`src/rtl/ff_vec_driver.sv`:
```
// Stimulus/check stage for the FF dual-edge block: drives {a,b,c}, samples e at a fixed latency.
// Define FF_VEC_DRV_FIFO_EN to place a 4-entry {in_vec,in_exp} FIFO ahead of the FSM.
module ff_vec_driver #(
  parameter int HOLD  = 3,
  parameter int LAT   = 2,
  parameter int CNT_W = 8
) (
  input  logic             clk,
  input  logic             rst_n,
  input  logic             in_valid,
  output logic             in_ready,
  input  logic [2:0]       in_vec,
  input  logic             in_exp,
  input  logic             clr,
  output logic             a,
  output logic             b,
  output logic             c,
  input  logic             e,
  output logic             busy,
  output logic             done,
  output logic             mismatch,
  output logic [CNT_W-1:0] vec_cnt,
  output logic [CNT_W-1:0] err_cnt
);

  typedef enum logic {IDLE, DRIVE} state_e;

  state_e           state_q, state_d;
  logic [3:0]       ph_q, ph_d;
  logic [2:0]       abc_q, abc_d;
  logic             exp_q, exp_d;
  logic             done_q, done_d;
  logic             mis_q, mis_d;
  logic [CNT_W-1:0] vec_cnt_q, vec_cnt_d;
  logic [CNT_W-1:0] err_cnt_q, err_cnt_d;

  logic             fsm_take;
  logic             accept;
  logic             sample;
  logic [2:0]       take_vec;
  logic             take_exp;

  assign fsm_take = (state_q == IDLE) || (ph_q == 4'(HOLD - 1));
  assign sample   = (state_q == DRIVE) && (ph_q == 4'(LAT - 1));

`ifdef FF_VEC_DRV_FIFO_EN
  logic [3:0] mem_q [4];
  logic [1:0] wr_q, rd_q;
  logic [2:0] lvl_q;
  logic       fifo_empty, fifo_full, push, push_mem, pop_mem, src_valid;

  assign fifo_empty = (lvl_q == 3'd0);
  assign fifo_full  = (lvl_q == 3'd4);
  // A full FIFO still takes a word when the FSM pops on the same edge.
  assign in_ready   = rst_n && (!fifo_full || fsm_take);
  assign push       = in_valid && in_ready;
  assign src_valid  = !fifo_empty || in_valid;
  assign accept     = rst_n && fsm_take && src_valid;
  assign take_vec   = fifo_empty ? in_vec : mem_q[rd_q][3:1];
  assign take_exp   = fifo_empty ? in_exp : mem_q[rd_q][0];
  assign pop_mem    = accept && !fifo_empty;
  assign push_mem   = push && !(accept && fifo_empty);

  always_ff @(posedge clk) begin
    if (push_mem) mem_q[wr_q] <= {in_vec, in_exp};
  end

  always_ff @(posedge clk) begin
    if (!rst_n) begin
      wr_q  <= '0;
      rd_q  <= '0;
      lvl_q <= '0;
    end else begin
      if (push_mem) wr_q <= wr_q + 2'd1;
      if (pop_mem)  rd_q <= rd_q + 2'd1;
      lvl_q <= lvl_q + 3'(push_mem) - 3'(pop_mem);
    end
  end
`else
  assign in_ready = rst_n && fsm_take;
  assign accept   = in_valid && in_ready;
  assign take_vec = in_vec;
  assign take_exp = in_exp;
`endif

  always_comb begin
    state_d   = state_q;
    ph_d      = ph_q;
    abc_d     = abc_q;
    exp_d     = exp_q;
    done_d    = 1'b0;
    mis_d     = 1'b0;
    vec_cnt_d = vec_cnt_q;
    err_cnt_d = err_cnt_q;

    if (sample) begin
      done_d = 1'b1;
      mis_d  = e ^ exp_q;
      if (vec_cnt_q != {CNT_W{1'b1}}) vec_cnt_d = vec_cnt_q + 1'b1;
      if (mis_d && (err_cnt_q != {CNT_W{1'b1}})) err_cnt_d = err_cnt_q + 1'b1;
    end

    case (state_q)
      IDLE: begin
        if (accept) begin
          abc_d   = take_vec;
          exp_d   = take_exp;
          ph_d    = 4'd0;
          state_d = DRIVE;
        end
      end
      DRIVE: begin
        ph_d = ph_q + 4'd1;
        if (ph_q == 4'(HOLD - 1)) begin
          ph_d = 4'd0;
          if (accept) begin
            abc_d = take_vec;
            exp_d = take_exp;
          end else begin
            state_d = IDLE;
          end
        end
      end
      default: state_d = IDLE;
    endcase

    if (clr) begin
      vec_cnt_d = '0;
      err_cnt_d = '0;
    end
  end

  always_ff @(posedge clk) begin
    if (!rst_n) begin
      state_q   <= IDLE;
      ph_q      <= '0;
      abc_q     <= '0;
      exp_q     <= 1'b0;
      done_q    <= 1'b0;
      mis_q     <= 1'b0;
      vec_cnt_q <= '0;
      err_cnt_q <= '0;
    end else begin
      state_q   <= state_d;
      ph_q      <= ph_d;
      abc_q     <= abc_d;
      exp_q     <= exp_d;
      done_q    <= done_d;
      mis_q     <= mis_d;
      vec_cnt_q <= vec_cnt_d;
      err_cnt_q <= err_cnt_d;
    end
  end

  assign {a, b, c} = abc_q;
  assign busy      = (state_q == DRIVE);
  assign done      = done_q;
  assign mismatch  = mis_q;
  assign vec_cnt   = vec_cnt_q;
  assign err_cnt   = err_cnt_q;

endmodule

```
`config.mk`:
```
export PLATFORM = ihp-sg13g2
export DESIGN_NAME = ff_vec_driver
export DESIGN_NICKNAME = d
export VERILOG_FILES = /design/src/rtl/ff_vec_driver.sv
export SDC_FILE = /design/constraint.sdc
export NUM_CORES = 1
export LEC_CHECK = 0
export BUFFER_PORTS_ARGS = -buffer_cell sg13g2_buf_4
export CELL_PAD_IN_SITES_DETAIL_PLACEMENT = 0
export CELL_PAD_IN_SITES_GLOBAL_PLACEMENT = 1
export CORE_ASPECT_RATIO = 0.8
export CORE_MARGIN = 17
export CORE_UTILIZATION = 40
export CTS_BUF_LIST = sg13g2_buf_4
export CTS_CLUSTER_SIZE = 7
export DETAILED_ROUTE_END_ITERATION = 8
export PLACE_DENSITY_LB_ADDON = 0.12
export SYNTH_ARGS = -nofsm -noshare
export SYNTH_HDL_FRONTEND = slang
export SYNTH_SLANG_ARGS = --single-unit
```
`constraint.sdc`:
```
create_clock -name clk -period 1 [get_ports clk]
set_input_delay 0.25 -clock clk [delete_from_list [all_inputs] [get_ports clk]]
set_output_delay 0.25 -clock clk [all_outputs]
set_load 0.01 [all_outputs]
```
==> metrics.txt, run 1 <==
TritonCTS Buffers 5; CP Max Fanout 4; post-synthesis simple-gate area fraction 0.265; Rows 18; Reg clk slew, reported paths 0.05 ns; Hold Crit Class in2reg; slowest cell on the critical path dfrbpq_1; leakage power figure 165 nW; failing checks setup timing; Tmin final 1.08 ns; # diodes 0; fmax 922 MHz; Core Box Area 0.00601 sq mm; GR Layer Usage Metal2 0.141; max-fanout violation count 0; RSZ-0062 raised after global routing yes; Die Ht 105 um; Detail Route Antenna Nets 0; CP required 0.75 ns; H-tree depth 2; Critical path buffers and inverters 2; worst hold slack 0.220 ns; final setup fails 2; DP Worst Slack -0.0885 ns; Worst Slack Setup Final -0.0846 ns; largest family of logic cells by synthesized area simple AND/OR/NAND/NOR gates; Clk pwr share 0.209; largest cells by area after synthesis dfrbpq_1 52%, a21oi_1 6.4%, mux2_1 5.0%; Boundary Pins 32; Synth Cell Area 0.00253 sq mm; Yosys top cell by area dfrbpq_1; filler-free cell count of the finished design 253; Syn Inst Count 150; Sw Ratio 0.157; pin slew with the least headroom to its limit 0.202 ns; Worst slew margin 0.919; Compound-Gate Fraction of Synth Area 0.118; NetSw 0.323 mW; Max VDD drop 12400 uV; xor/xnor share of the synthesized area 0.00573; crit start category flop; Most common cell on crit path nor2_2; number of synthesized register bits 27; DP Wirelength 3.87 mm; GRT Max-Usage Layer Metal2; Largest stage delay, worst path 0.19 ns; Netlist cell types 29; Critical Path AT 0.83 ns; initial core utilization 0.422; die width 123 um; internal power of the cells 1.74 mW; mux cell area share after synthesis 0.0501; share of cells above drive strength 1 0.289; setup TNS -0.0900 ns; placed cells 235; Vias/cell 5.33; status finished, violations left; CP cell instances buf_1, nor2_2, a21oi_2, nor2_2, buf_4; Root Driver buf_4; largest net degree at the start of global routing 9; DR vias 1348; global routing usage on Metal3 0.0884; fin area 0.00369 sq mm; 1st-iter DRT viols 77; Synth top area share 0.522; grt Metal4 use 0.00151; dpl cell area 0.00342 sq mm; first-pass iteration count of the detailed router 4; Worst-Skew Late Latency 0.20 ns; Comb pwr share 0.070; total length of routed wires 5.13 mm; Final Max Tran Viols 0; grt total ovfl 0; Routability Congestion 0.469; sequential area share after synthesis 0.522; WS Path Type reg2out; skew final 0.00622 ns; CP Capture Type output port; WL/cell 20.3 um; Top delay family on crit path buffers and inverters; Max-cap violations 0; Avg Synthesized Cell Area 16.9 sq um; first-pass GRT wire length 8.30 mm; full die area 0.0129 sq mm; fin nets 261; Hold Fails Final Rpt 0; synth-to-layout area growth 45.7%; Register Area 0.00133 sq mm; Final period util 1.08; clock buffer depth 2; P per Cell Area 557 mW/mm^2; area of the multi-input gates 0.00121 sq mm; Port Buffers 31; # Taps 0; sequential fraction of design power 0.720; Post-CTS Hold Buffers 0; total track usage 0.0556; fillers 335; clock sink count 27; CTS tree done; antenna violations before repair 0; Ys Warns 1; vias in the first global route 1434; DRC 0
[metrics by stage]
stage,utilization,power [mW]
finish,0.615,2.06
global route,0.615,2.12
CTS,0.593,2.06
detailed placement,0.569,1.63
global placement,0.569,1.63
floorplan,-,1.56
[sequential cells by signal, summed over array words and instances (netlist names)]
signal and cells:
exp_q 1, mismatch 1, done 1, vec_cnt 8, err_cnt 8, abc_q 3
ph_q 4, busy 1
[cell families after synthesis]
group / count (synthesis)
and+or+nand+nor: 68
AOI/OAI and AO/OA: 32
DFF: 27
buffers and inverters: 14
muxes: 7
xor gates and xnor gates: 1
other: 1
[power groups by stage]
| stage | Combinational [mW] | Clock, mW | Sequential, mW |
|---|---|---|---|
| floorplan | 0.0553 | 0 | 1.51 |
| global placement | 0.128 | 0 | 1.50 |
| detailed placement | 0.130 | 0 | 1.50 |
| global route | 0.160 | 0.481 | 1.48 |
| finish | 0.145 | 0.431 | 1.48 |
| CTS | 0.135 | 0.447 | 1.48 |
[cells in the final DEF (no fill, tap or decap), types with 8 or more instances in the layout]
| master | count |
|---|---|
| buf_1 | 29 |
| dfrbpq_1 | 24 |
| and2_1 | 8 |
| nand3_1 | 9 |
| tiehi | 27 |
| o21ai_1 | 12 |
| inv_1 | 13 |
| nor2_1 | 10 |
| a21oi_1 | 13 |
| buf_4 | 38 |
| buf_2 | 9 |
[metal layers]
metal | vias to the layer above | routed length, um | part of all wire
Metal5 | - | 0 | 0
Metal4 | 0 | 69 | 0.013
Metal3 | 13 | 2200 | 0.43
Metal2 | 602 | 2860 | 0.56
Metal1 | 733 | - | -
[cell type report]
cell class                 instances  area share
clock buffer                       5      0.0196
multi-input combinational        108       0.327
sequential                        27       0.360
inverter                          10      0.0147
timing repair buffer              73       0.222
clock inverter                     3     0.00442
tie                               27      0.0530
[worst paths after layout]
kind                 start  cells past startpoint         end  slack [ns]
hold / removal       rst_n                      2    mismatch        0.22
hold reg to reg   abc_q[2]                      2    abc_q[2]        0.32
setup / recovery   ph_q[2]                      5    in_ready       -0.08
setup reg to reg   ph_q[1]                      6  vec_cnt[2]       -0.01
[timing repair]
item	4_1_cts	5_1_grt
gates resized for setup	9	17
pin swaps	4	21
setup buffers	3	10
endpoints found under the setup margin	4	18
gates cloned	0	0
[cells in the mapped netlist, drive strengths merged]
master  number
nand3        9
or2          3
xnor2        1
nor4         3
a21o         1
nand4        4
inv         10
tiehi        1
or3          3
a221oi       1
a21oi       18
nand2        6
buf          4
nor2        12
and2         8
nand2b       1
nand3b       1
dfrbpq      27
nor2b        1
mux2         7
and4         4
o21ai       12
and3         2
nor3        11
No activity file was read; power rests on OpenSTA's default activity.
==> inputs of run 2 (changes only) <==
SKIP_LAST_GASP = 1   (was default)
TNS_END_PERCENT = 30   (was default)
==> run 2 against run 1 <==
Compared with the run above:
- the flow still finishes with violations (setup timing)
- total power shrank 0.83%
- sequential cell count is the same
- highest routed layer unchanged
- final cell count shrank 2.0%
==> metrics.txt, run 2 (synthesis results as in run 1) <==
status finished, violations left (unchanged); failing checks setup timing (unchanged); # Taps 0 (unchanged); Hold Fails Final Rpt 0 (unchanged); DRC 0 (unchanged); first-pass GRT wire length 8.40 mm (was 8.30 mm); dpl cell area 0.00339 sq mm (was 0.00342 sq mm); skew final 0.00459 ns (was 0.00622 ns); Tmin final 1.06 ns (was 1.08 ns); clock buffer depth 2 (unchanged); Detail Route Antenna Nets 0 (unchanged); CTS tree done (unchanged); synth-to-layout area growth 41.8% (was 45.7%); CP Max Fanout 2 (was 4); CP cell instances buf_2, nor2b_2, a21oi_2, nor2_2, buf_8 (was buf_1, nor2_2, a21oi_2, nor2_2, buf_4); largest net degree at the start of global routing 8 (was 9); DR vias 1311 (was 1348); CP Capture Type output port (unchanged); Vias/cell 5.29 (was 5.33); Boundary Pins 32 (unchanged); Critical Path AT 0.81 ns (was 0.83 ns); Reg clk slew, reported paths 0.05 ns (about the same); Largest stage delay, worst path 0.19 ns (about the same); TritonCTS Buffers 5 (unchanged); Max VDD drop 7370 uV (was 12400 uV); fillers 337 (was 335); grt total ovfl 0 (unchanged); reg2reg start ph_q[1] (unchanged); Core Box Area 0.00601 sq mm (unchanged); DP Worst Slack -0.0873 ns (was -0.0885 ns); fin area 0.00359 sq mm (was 0.00369 sq mm); max-fanout violation count 0 (unchanged); leakage power figure 169 nW (was 165 nW); die width 123 um (unchanged); slowest cell on the critical path dfrbpq_2 (was dfrbpq_1); Hold Crit Class in2reg (unchanged); Reg2Reg Depth 7 (was 6); Final period util 1.06 (was 1.08); Setup crit start ph_q[1] (was ph_q[2]); R2R Path End abc_q[0] (was vec_cnt[2]); # diodes 0 (unchanged); Max-cap violations 0 (unchanged); Rows 18 (unchanged); crit start category flop (unchanged); HP Start rst_n (unchanged); reg2reg setup slack -0.04 ns (was -0.01 ns); initial core utilization 0.422 (unchanged); share of cells above drive strength 1 0.250 (was 0.289); WL/cell 21.3 um (was 20.3 um); full die area 0.0129 sq mm (unchanged); RSZ-0062 raised after global routing yes (unchanged); Die Ht 105 um (unchanged); CP required 0.75 ns (about the same); most frequent cells in the layout 37 x buf_4, 29 x buf_1, 27 x tiehi (was 38 x buf_4, 29 x buf_1, 27 x tiehi); Final Power 2.04 mW (was 2.06 mW); Worst slew margin 0.908 (was 0.919); P per Cell Area 568 mW/mm^2 (was 557 mW/mm^2); placed cells 235 (unchanged); clock sink count 27 (unchanged); Port Buffers 31 (unchanged); leading cell type in the layout, fill and taps excluded buf_4 (unchanged); WS Path Type reg2out (unchanged); first-pass iteration count of the detailed router 4 (unchanged); fmax 946 MHz (was 922 MHz); Worst-Skew Late Latency 0.20 ns (about the same); total length of routed wires 5.27 mm (was 5.13 mm); filler-free cell count of the finished design 248 (was 253); H-tree depth 2 (unchanged); fin nets 258 (was 261); antenna violations before repair 0 (unchanged); final core utilization 0.598 (was 0.615); final setup fails 8 (was 2); Critical Path Sink in_ready (unchanged); pin slew with the least headroom to its limit 0.230 ns (was 0.202 ns); 1st-iter DRT viols 106 (was 77); vias in the first global route 1362 (was 1434); Root Driver buf_4 (unchanged); Final Max Tran Viols 0 (unchanged); Post-CTS Hold Buffers 0 (unchanged); Routability Congestion 0.489 (was 0.469); total track usage 0.0574 (was 0.0556); DP Wirelength 4.14 mm (was 3.87 mm); Worst Slack Setup Final -0.0566 ns (was -0.0846 ns)
==> run 2: worst min path at each step <==
stage                     depth (start not counted)       end  slack [ns]
after floorplan                                   2     exp_q        0.30
after global placement                            2  abc_q[1]        0.30
after detailed placement                          2  abc_q[1]        0.31
after CTS                                         3      busy        0.21
after global routing                              2  mismatch        0.21
final                                             3      busy        0.21
==> run 2: layer usage <==
layer | GRT usage | vias up | wire length [um]
Metal1 | - | 726 | -
Metal2 | 0.154 | 563 | 3000
Metal3 | 0.0857 | 22 | 2210
Metal4 | 0 | 0 | 68
Metal5 | 0 | - | 0
==> run 2: power by group <==
group	internal, mW	total, mW	switching (mW)
Sequential	1.48	1.48	0.00654
Clock	0.188	0.415	0.227
Combinational	0.0629	0.142	0.0789
Total	1.73	2.04	0.313
==> run 2: timing repair <==
action                                  4_1_cts  5_1_grt
resized for setup                            10        8
pin swaps                                     3        7
endpoints found under the setup margin       12       22
setup buffers                                 4        3
==> run 2: area by class of cell <==
| cell class | instances | area, sq um | area share |
|---|---|---|---|
| multi-input combinational | 108 | 1170 | 0.325 |
| inverter | 10 | 54.4 | 0.0151 |
| tie | 27 | 196 | 0.0545 |
| sequential | 27 | 1330 | 0.369 |
| timing repair buffer | 70 | 771 | 0.215 |
| clock inverter | 1 | 5.44 | 0.00151 |
| clock buffer | 5 | 72.6 | 0.0202 |
==> run 2: metrics by stage <==
stage | hold slack [ns] | TNS (ns)
after global routing | 0.205 | -1.78
after global placement | 0.296 | -0.0512
after detailed placement | 0.305 | -0.341
after floorplan | 0.295 | -0.0286
after CTS | 0.212 | -0.274
final | 0.215 | -0.188
==> run 2: worst max-delay path, delay by kind of cell (launching register included) <==
kind	cells	cell delay (ns)
AO/OA/AOI/OAI	1	0.08
buffers and inverters	2	0.15
flip-flops	1	0.19
AND/OR/NAND/NOR	2	0.18
==> inputs of run 3 (changes only) <==
--- a/config.mk
+++ b/config.mk
@@ -15,6 +15,8 @@
 export CTS_CLUSTER_SIZE = 7
 export DETAILED_ROUTE_END_ITERATION = 8
+export GPL_TIMING_DRIVEN = 0
 export PLACE_DENSITY_LB_ADDON = 0.12
 export SKIP_LAST_GASP = 1
+export SLEW_MARGIN = 20
 export SYNTH_ARGS = -nofsm -noshare
 export SYNTH_HDL_FRONTEND = slang
==> constraint.sdc (replaced) <==
create_clock -name clk -period 1 [get_ports clk]
set_input_delay 0.25 -clock clk [delete_from_list [all_inputs] [get_ports clk]]
set_output_delay 0.25 -clock clk [all_outputs]
set_load 0.1 [all_outputs]
==> run 3 against run 2 <==
Compared with the run above:
- the flow still finishes with violations (setup timing)
- first-iteration DRC count decreased by 56%
- total power increased by 2.8%
- global-route usage decreased by 0.65 points
- sequential cell count unchanged
- final area decreased by 1.3%
- largest power group unchanged
==> metrics.txt, run 3 (synthesis results as in run 1) <==
first-pass iteration count of the detailed router 4 (unchanged); internal power of the cells 1.74 mW (was 1.73 mW); H-tree depth 2 (unchanged); Detail Route Antenna Nets 0 (unchanged); 1st-iter DRT viols 47 (was 106); Core Box Area 0.00601 sq mm (unchanged); most frequent cells in the layout 36 x buf_4, 27 x tiehi, 21 x dfrbpq_2 (was 37 x buf_4, 29 x buf_1, 27 x tiehi); skew final 0.00408 ns (was 0.00459 ns); Vias/cell 5.19 (was 5.29); sequential fraction of design power 0.710 (was 0.727); Final period util 1.05 (was 1.06); fillers 347 (was 337); # Taps 0 (unchanged); Boundary Pins 32 (unchanged); Comb pwr share 0.087 (was 0.069); leakage power figure 171 nW (was 169 nW); max-fanout violation count 0 (unchanged); Reg clk slew, reported paths 0.05 ns (about the same); crit start category flop (unchanged); WL/cell 20.2 um (was 21.3 um); Hold Fails Final Rpt 0 (unchanged); clock sink count 27 (unchanged); CP Capture Type output port (unchanged); initial core utilization 0.422 (unchanged); filler-free cell count of the finished design 234 (was 248); Hold EP mismatch (was busy); fmax 951 MHz (was 946 MHz); final setup fails 1 (was 8); failing checks setup timing (unchanged); Routability Congestion 0.485 (was 0.489); Tmin final 1.05 ns (was 1.06 ns); total length of routed wires 4.74 mm (was 5.27 mm); area of the multi-input gates 0.00118 sq mm (was 0.00117 sq mm); Die Ht 105 um (unchanged); WS Path Type reg2out (unchanged); Root Driver buf_4 (unchanged); TritonCTS Buffers 5 (unchanged); # diodes 0 (unchanged); status finished, violations left (unchanged); Rows 18 (unchanged); reg2reg start ph_q[1] (unchanged); Hold Crit Class in2reg (unchanged); Worst-Skew Late Latency 0.19 ns (was 0.20 ns); vias in the first global route 1282 (was 1362); clock buffer depth 2 (unchanged); Worst slew margin 0.884 (was 0.908); Largest stage delay, worst path 0.21 ns (was 0.19 ns); share of cells above drive strength 1 0.333 (was 0.250); die width 123 um (unchanged); Reg2Reg Depth 6 (was 7); RSZ-0062 raised after global routing yes (unchanged); first-pass GRT wire length 7.61 mm (was 8.40 mm); leading cell type in the layout, fill and taps excluded buf_4 (unchanged); antenna violations before repair 0 (unchanged); Critical Path AT 0.80 ns (was 0.81 ns); CP cell instances nor2b_2, a21oi_2, nor2_2, buf_8 (was buf_2, nor2b_2, a21oi_2, nor2_2, buf_8); pin slew with the least headroom to its limit 0.290 ns (was 0.230 ns); Setup crit start ph_q[1] (unchanged); Final Max Tran Viols 0 (unchanged); R2R Path End err_cnt[2] (was abc_q[0]); reg2reg setup slack 0.01 ns (was -0.04 ns); full die area 0.0129 sq mm (unchanged); total track usage 0.0508 (was 0.0574); CTS tree done (unchanged); largest net degree at the start of global routing 9 (was 8); placed cells 210 (was 235); DRC 0 (unchanged); synth-to-layout area growth 40.0% (was 41.8%); Max VDD drop 4570 uV (was 7370 uV); Worst Slack Setup Final -0.0510 ns (was -0.0566 ns); Clk pwr share 0.203 (about the same); CP Max Fanout 3 (was 2); fin nets 242 (was 258); slowest cell on the critical path dfrbpq_2 (unchanged); Max-cap violations 0 (unchanged); Worst Hold Depth 2 (was 3); Register Area 0.00136 sq mm (was 0.00133 sq mm); DR vias 1214 (was 1311); Sw Ratio 0.173 (was 0.153); CP required 0.75 ns (about the same); Port Buffers 31 (unchanged); final core utilization 0.591 (was 0.598); grt total ovfl 0 (unchanged); HP Start rst_n (unchanged); P per Cell Area 591 mW/mm^2 (was 568 mW/mm^2); NetSw 0.363 mW (was 0.313 mW); DP Wirelength 3.65 mm (was 4.14 mm)
-- run 3: cell types whose count changed in the layout (fill, tap and decap cells not counted), moves of 2 or more --
| cell | delta |
|---|---|
| buf_1 | -11 |
| nor3_2 | +2 |
| buf_8 | +2 |
| buf_2 | -6 |
| nor3_1 | -2 |
| dfrbpq_1 | -19 |
| dfrbpq_2 | +19 |
-- run 3: worst max path at each step --
stage	depth (start not counted)	slack [ns]	to
floorplan	5	-0.15	err_cnt[6]
finish	4	-0.05	in_ready
global route	4	-0.12	in_ready
detailed placement	6	-0.15	err_cnt[7]
CTS	4	-0.05	in_ready
global placement	5	-0.16	err_cnt[6]
-- run 3: power by group through the flow --
stage	combinational (mW)	sequential (mW)	clock, mW
after global routing	0.197	1.49	0.488
after CTS	0.180	1.49	0.445
after floorplan	0.0665	1.55	0
after detailed placement	0.162	1.51	0
after global placement	0.158	1.51	0
final	0.182	1.49	0.427
-- run 3: area by class of cell --
cell class | count | share of cell area
tie | 27 | 0.0552
buffer | 3 | 0.00818
inverter | 10 | 0.0158
multi-input combinational | 108 | 0.332
clock buffer | 5 | 0.0204
clock inverter | 3 | 0.00460
timing repair buffer | 51 | 0.180
sequential | 27 | 0.383
-- run 3: layer usage --
metal,vias to the layer above,routed length (um),GRT usage,part of all wire
Metal5,-,0,0,0
Metal4,0,24,0,0.0051
Metal3,6,2150,0.0846,0.45
Metal2,516,2570,0.124,0.54
Metal1,692,-,-,-
-- run 3: critical path: cells and delay by family, from the launching register on --
kind	cells	cell delay [ns]
AOI/OAI and AO/OA	1	0.09
DFF	1	0.21
and+or+nand+nor	2	0.20
buffers and inverters	1	0.12
-- run 3: metrics by stage --
step | area [sq um] | power, mW | TNS (ns) | setup slack, ns | hold WS (ns)
2_1_floorplan | 2790 | 1.62 | -1.71 | -0.150 | 0.295
3_3_place_gp | 3240 | 1.67 | -0.973 | -0.158 | 0.297
3_5_place_dp | 3260 | 1.68 | -1.20 | -0.149 | 0.299
4_1_cts | 3510 | 2.11 | -0.0778 | -0.0521 | 0.215
5_1_grt | 3550 | 2.17 | -0.900 | -0.116 | 0.210
6_report | 3550 | 2.10 | -0.0510 | -0.0510 | 0.220
-- run 3: timing repair --
item / in CTS / in global routing
endpoints found under the hold margin: 0 / 0
hold buffers: 0 / 0
setup endpoints to repair: 17 / 18
pin swaps: 6 / 9
setup buffers: 13 / 4
gates resized for setup: 15 / 1
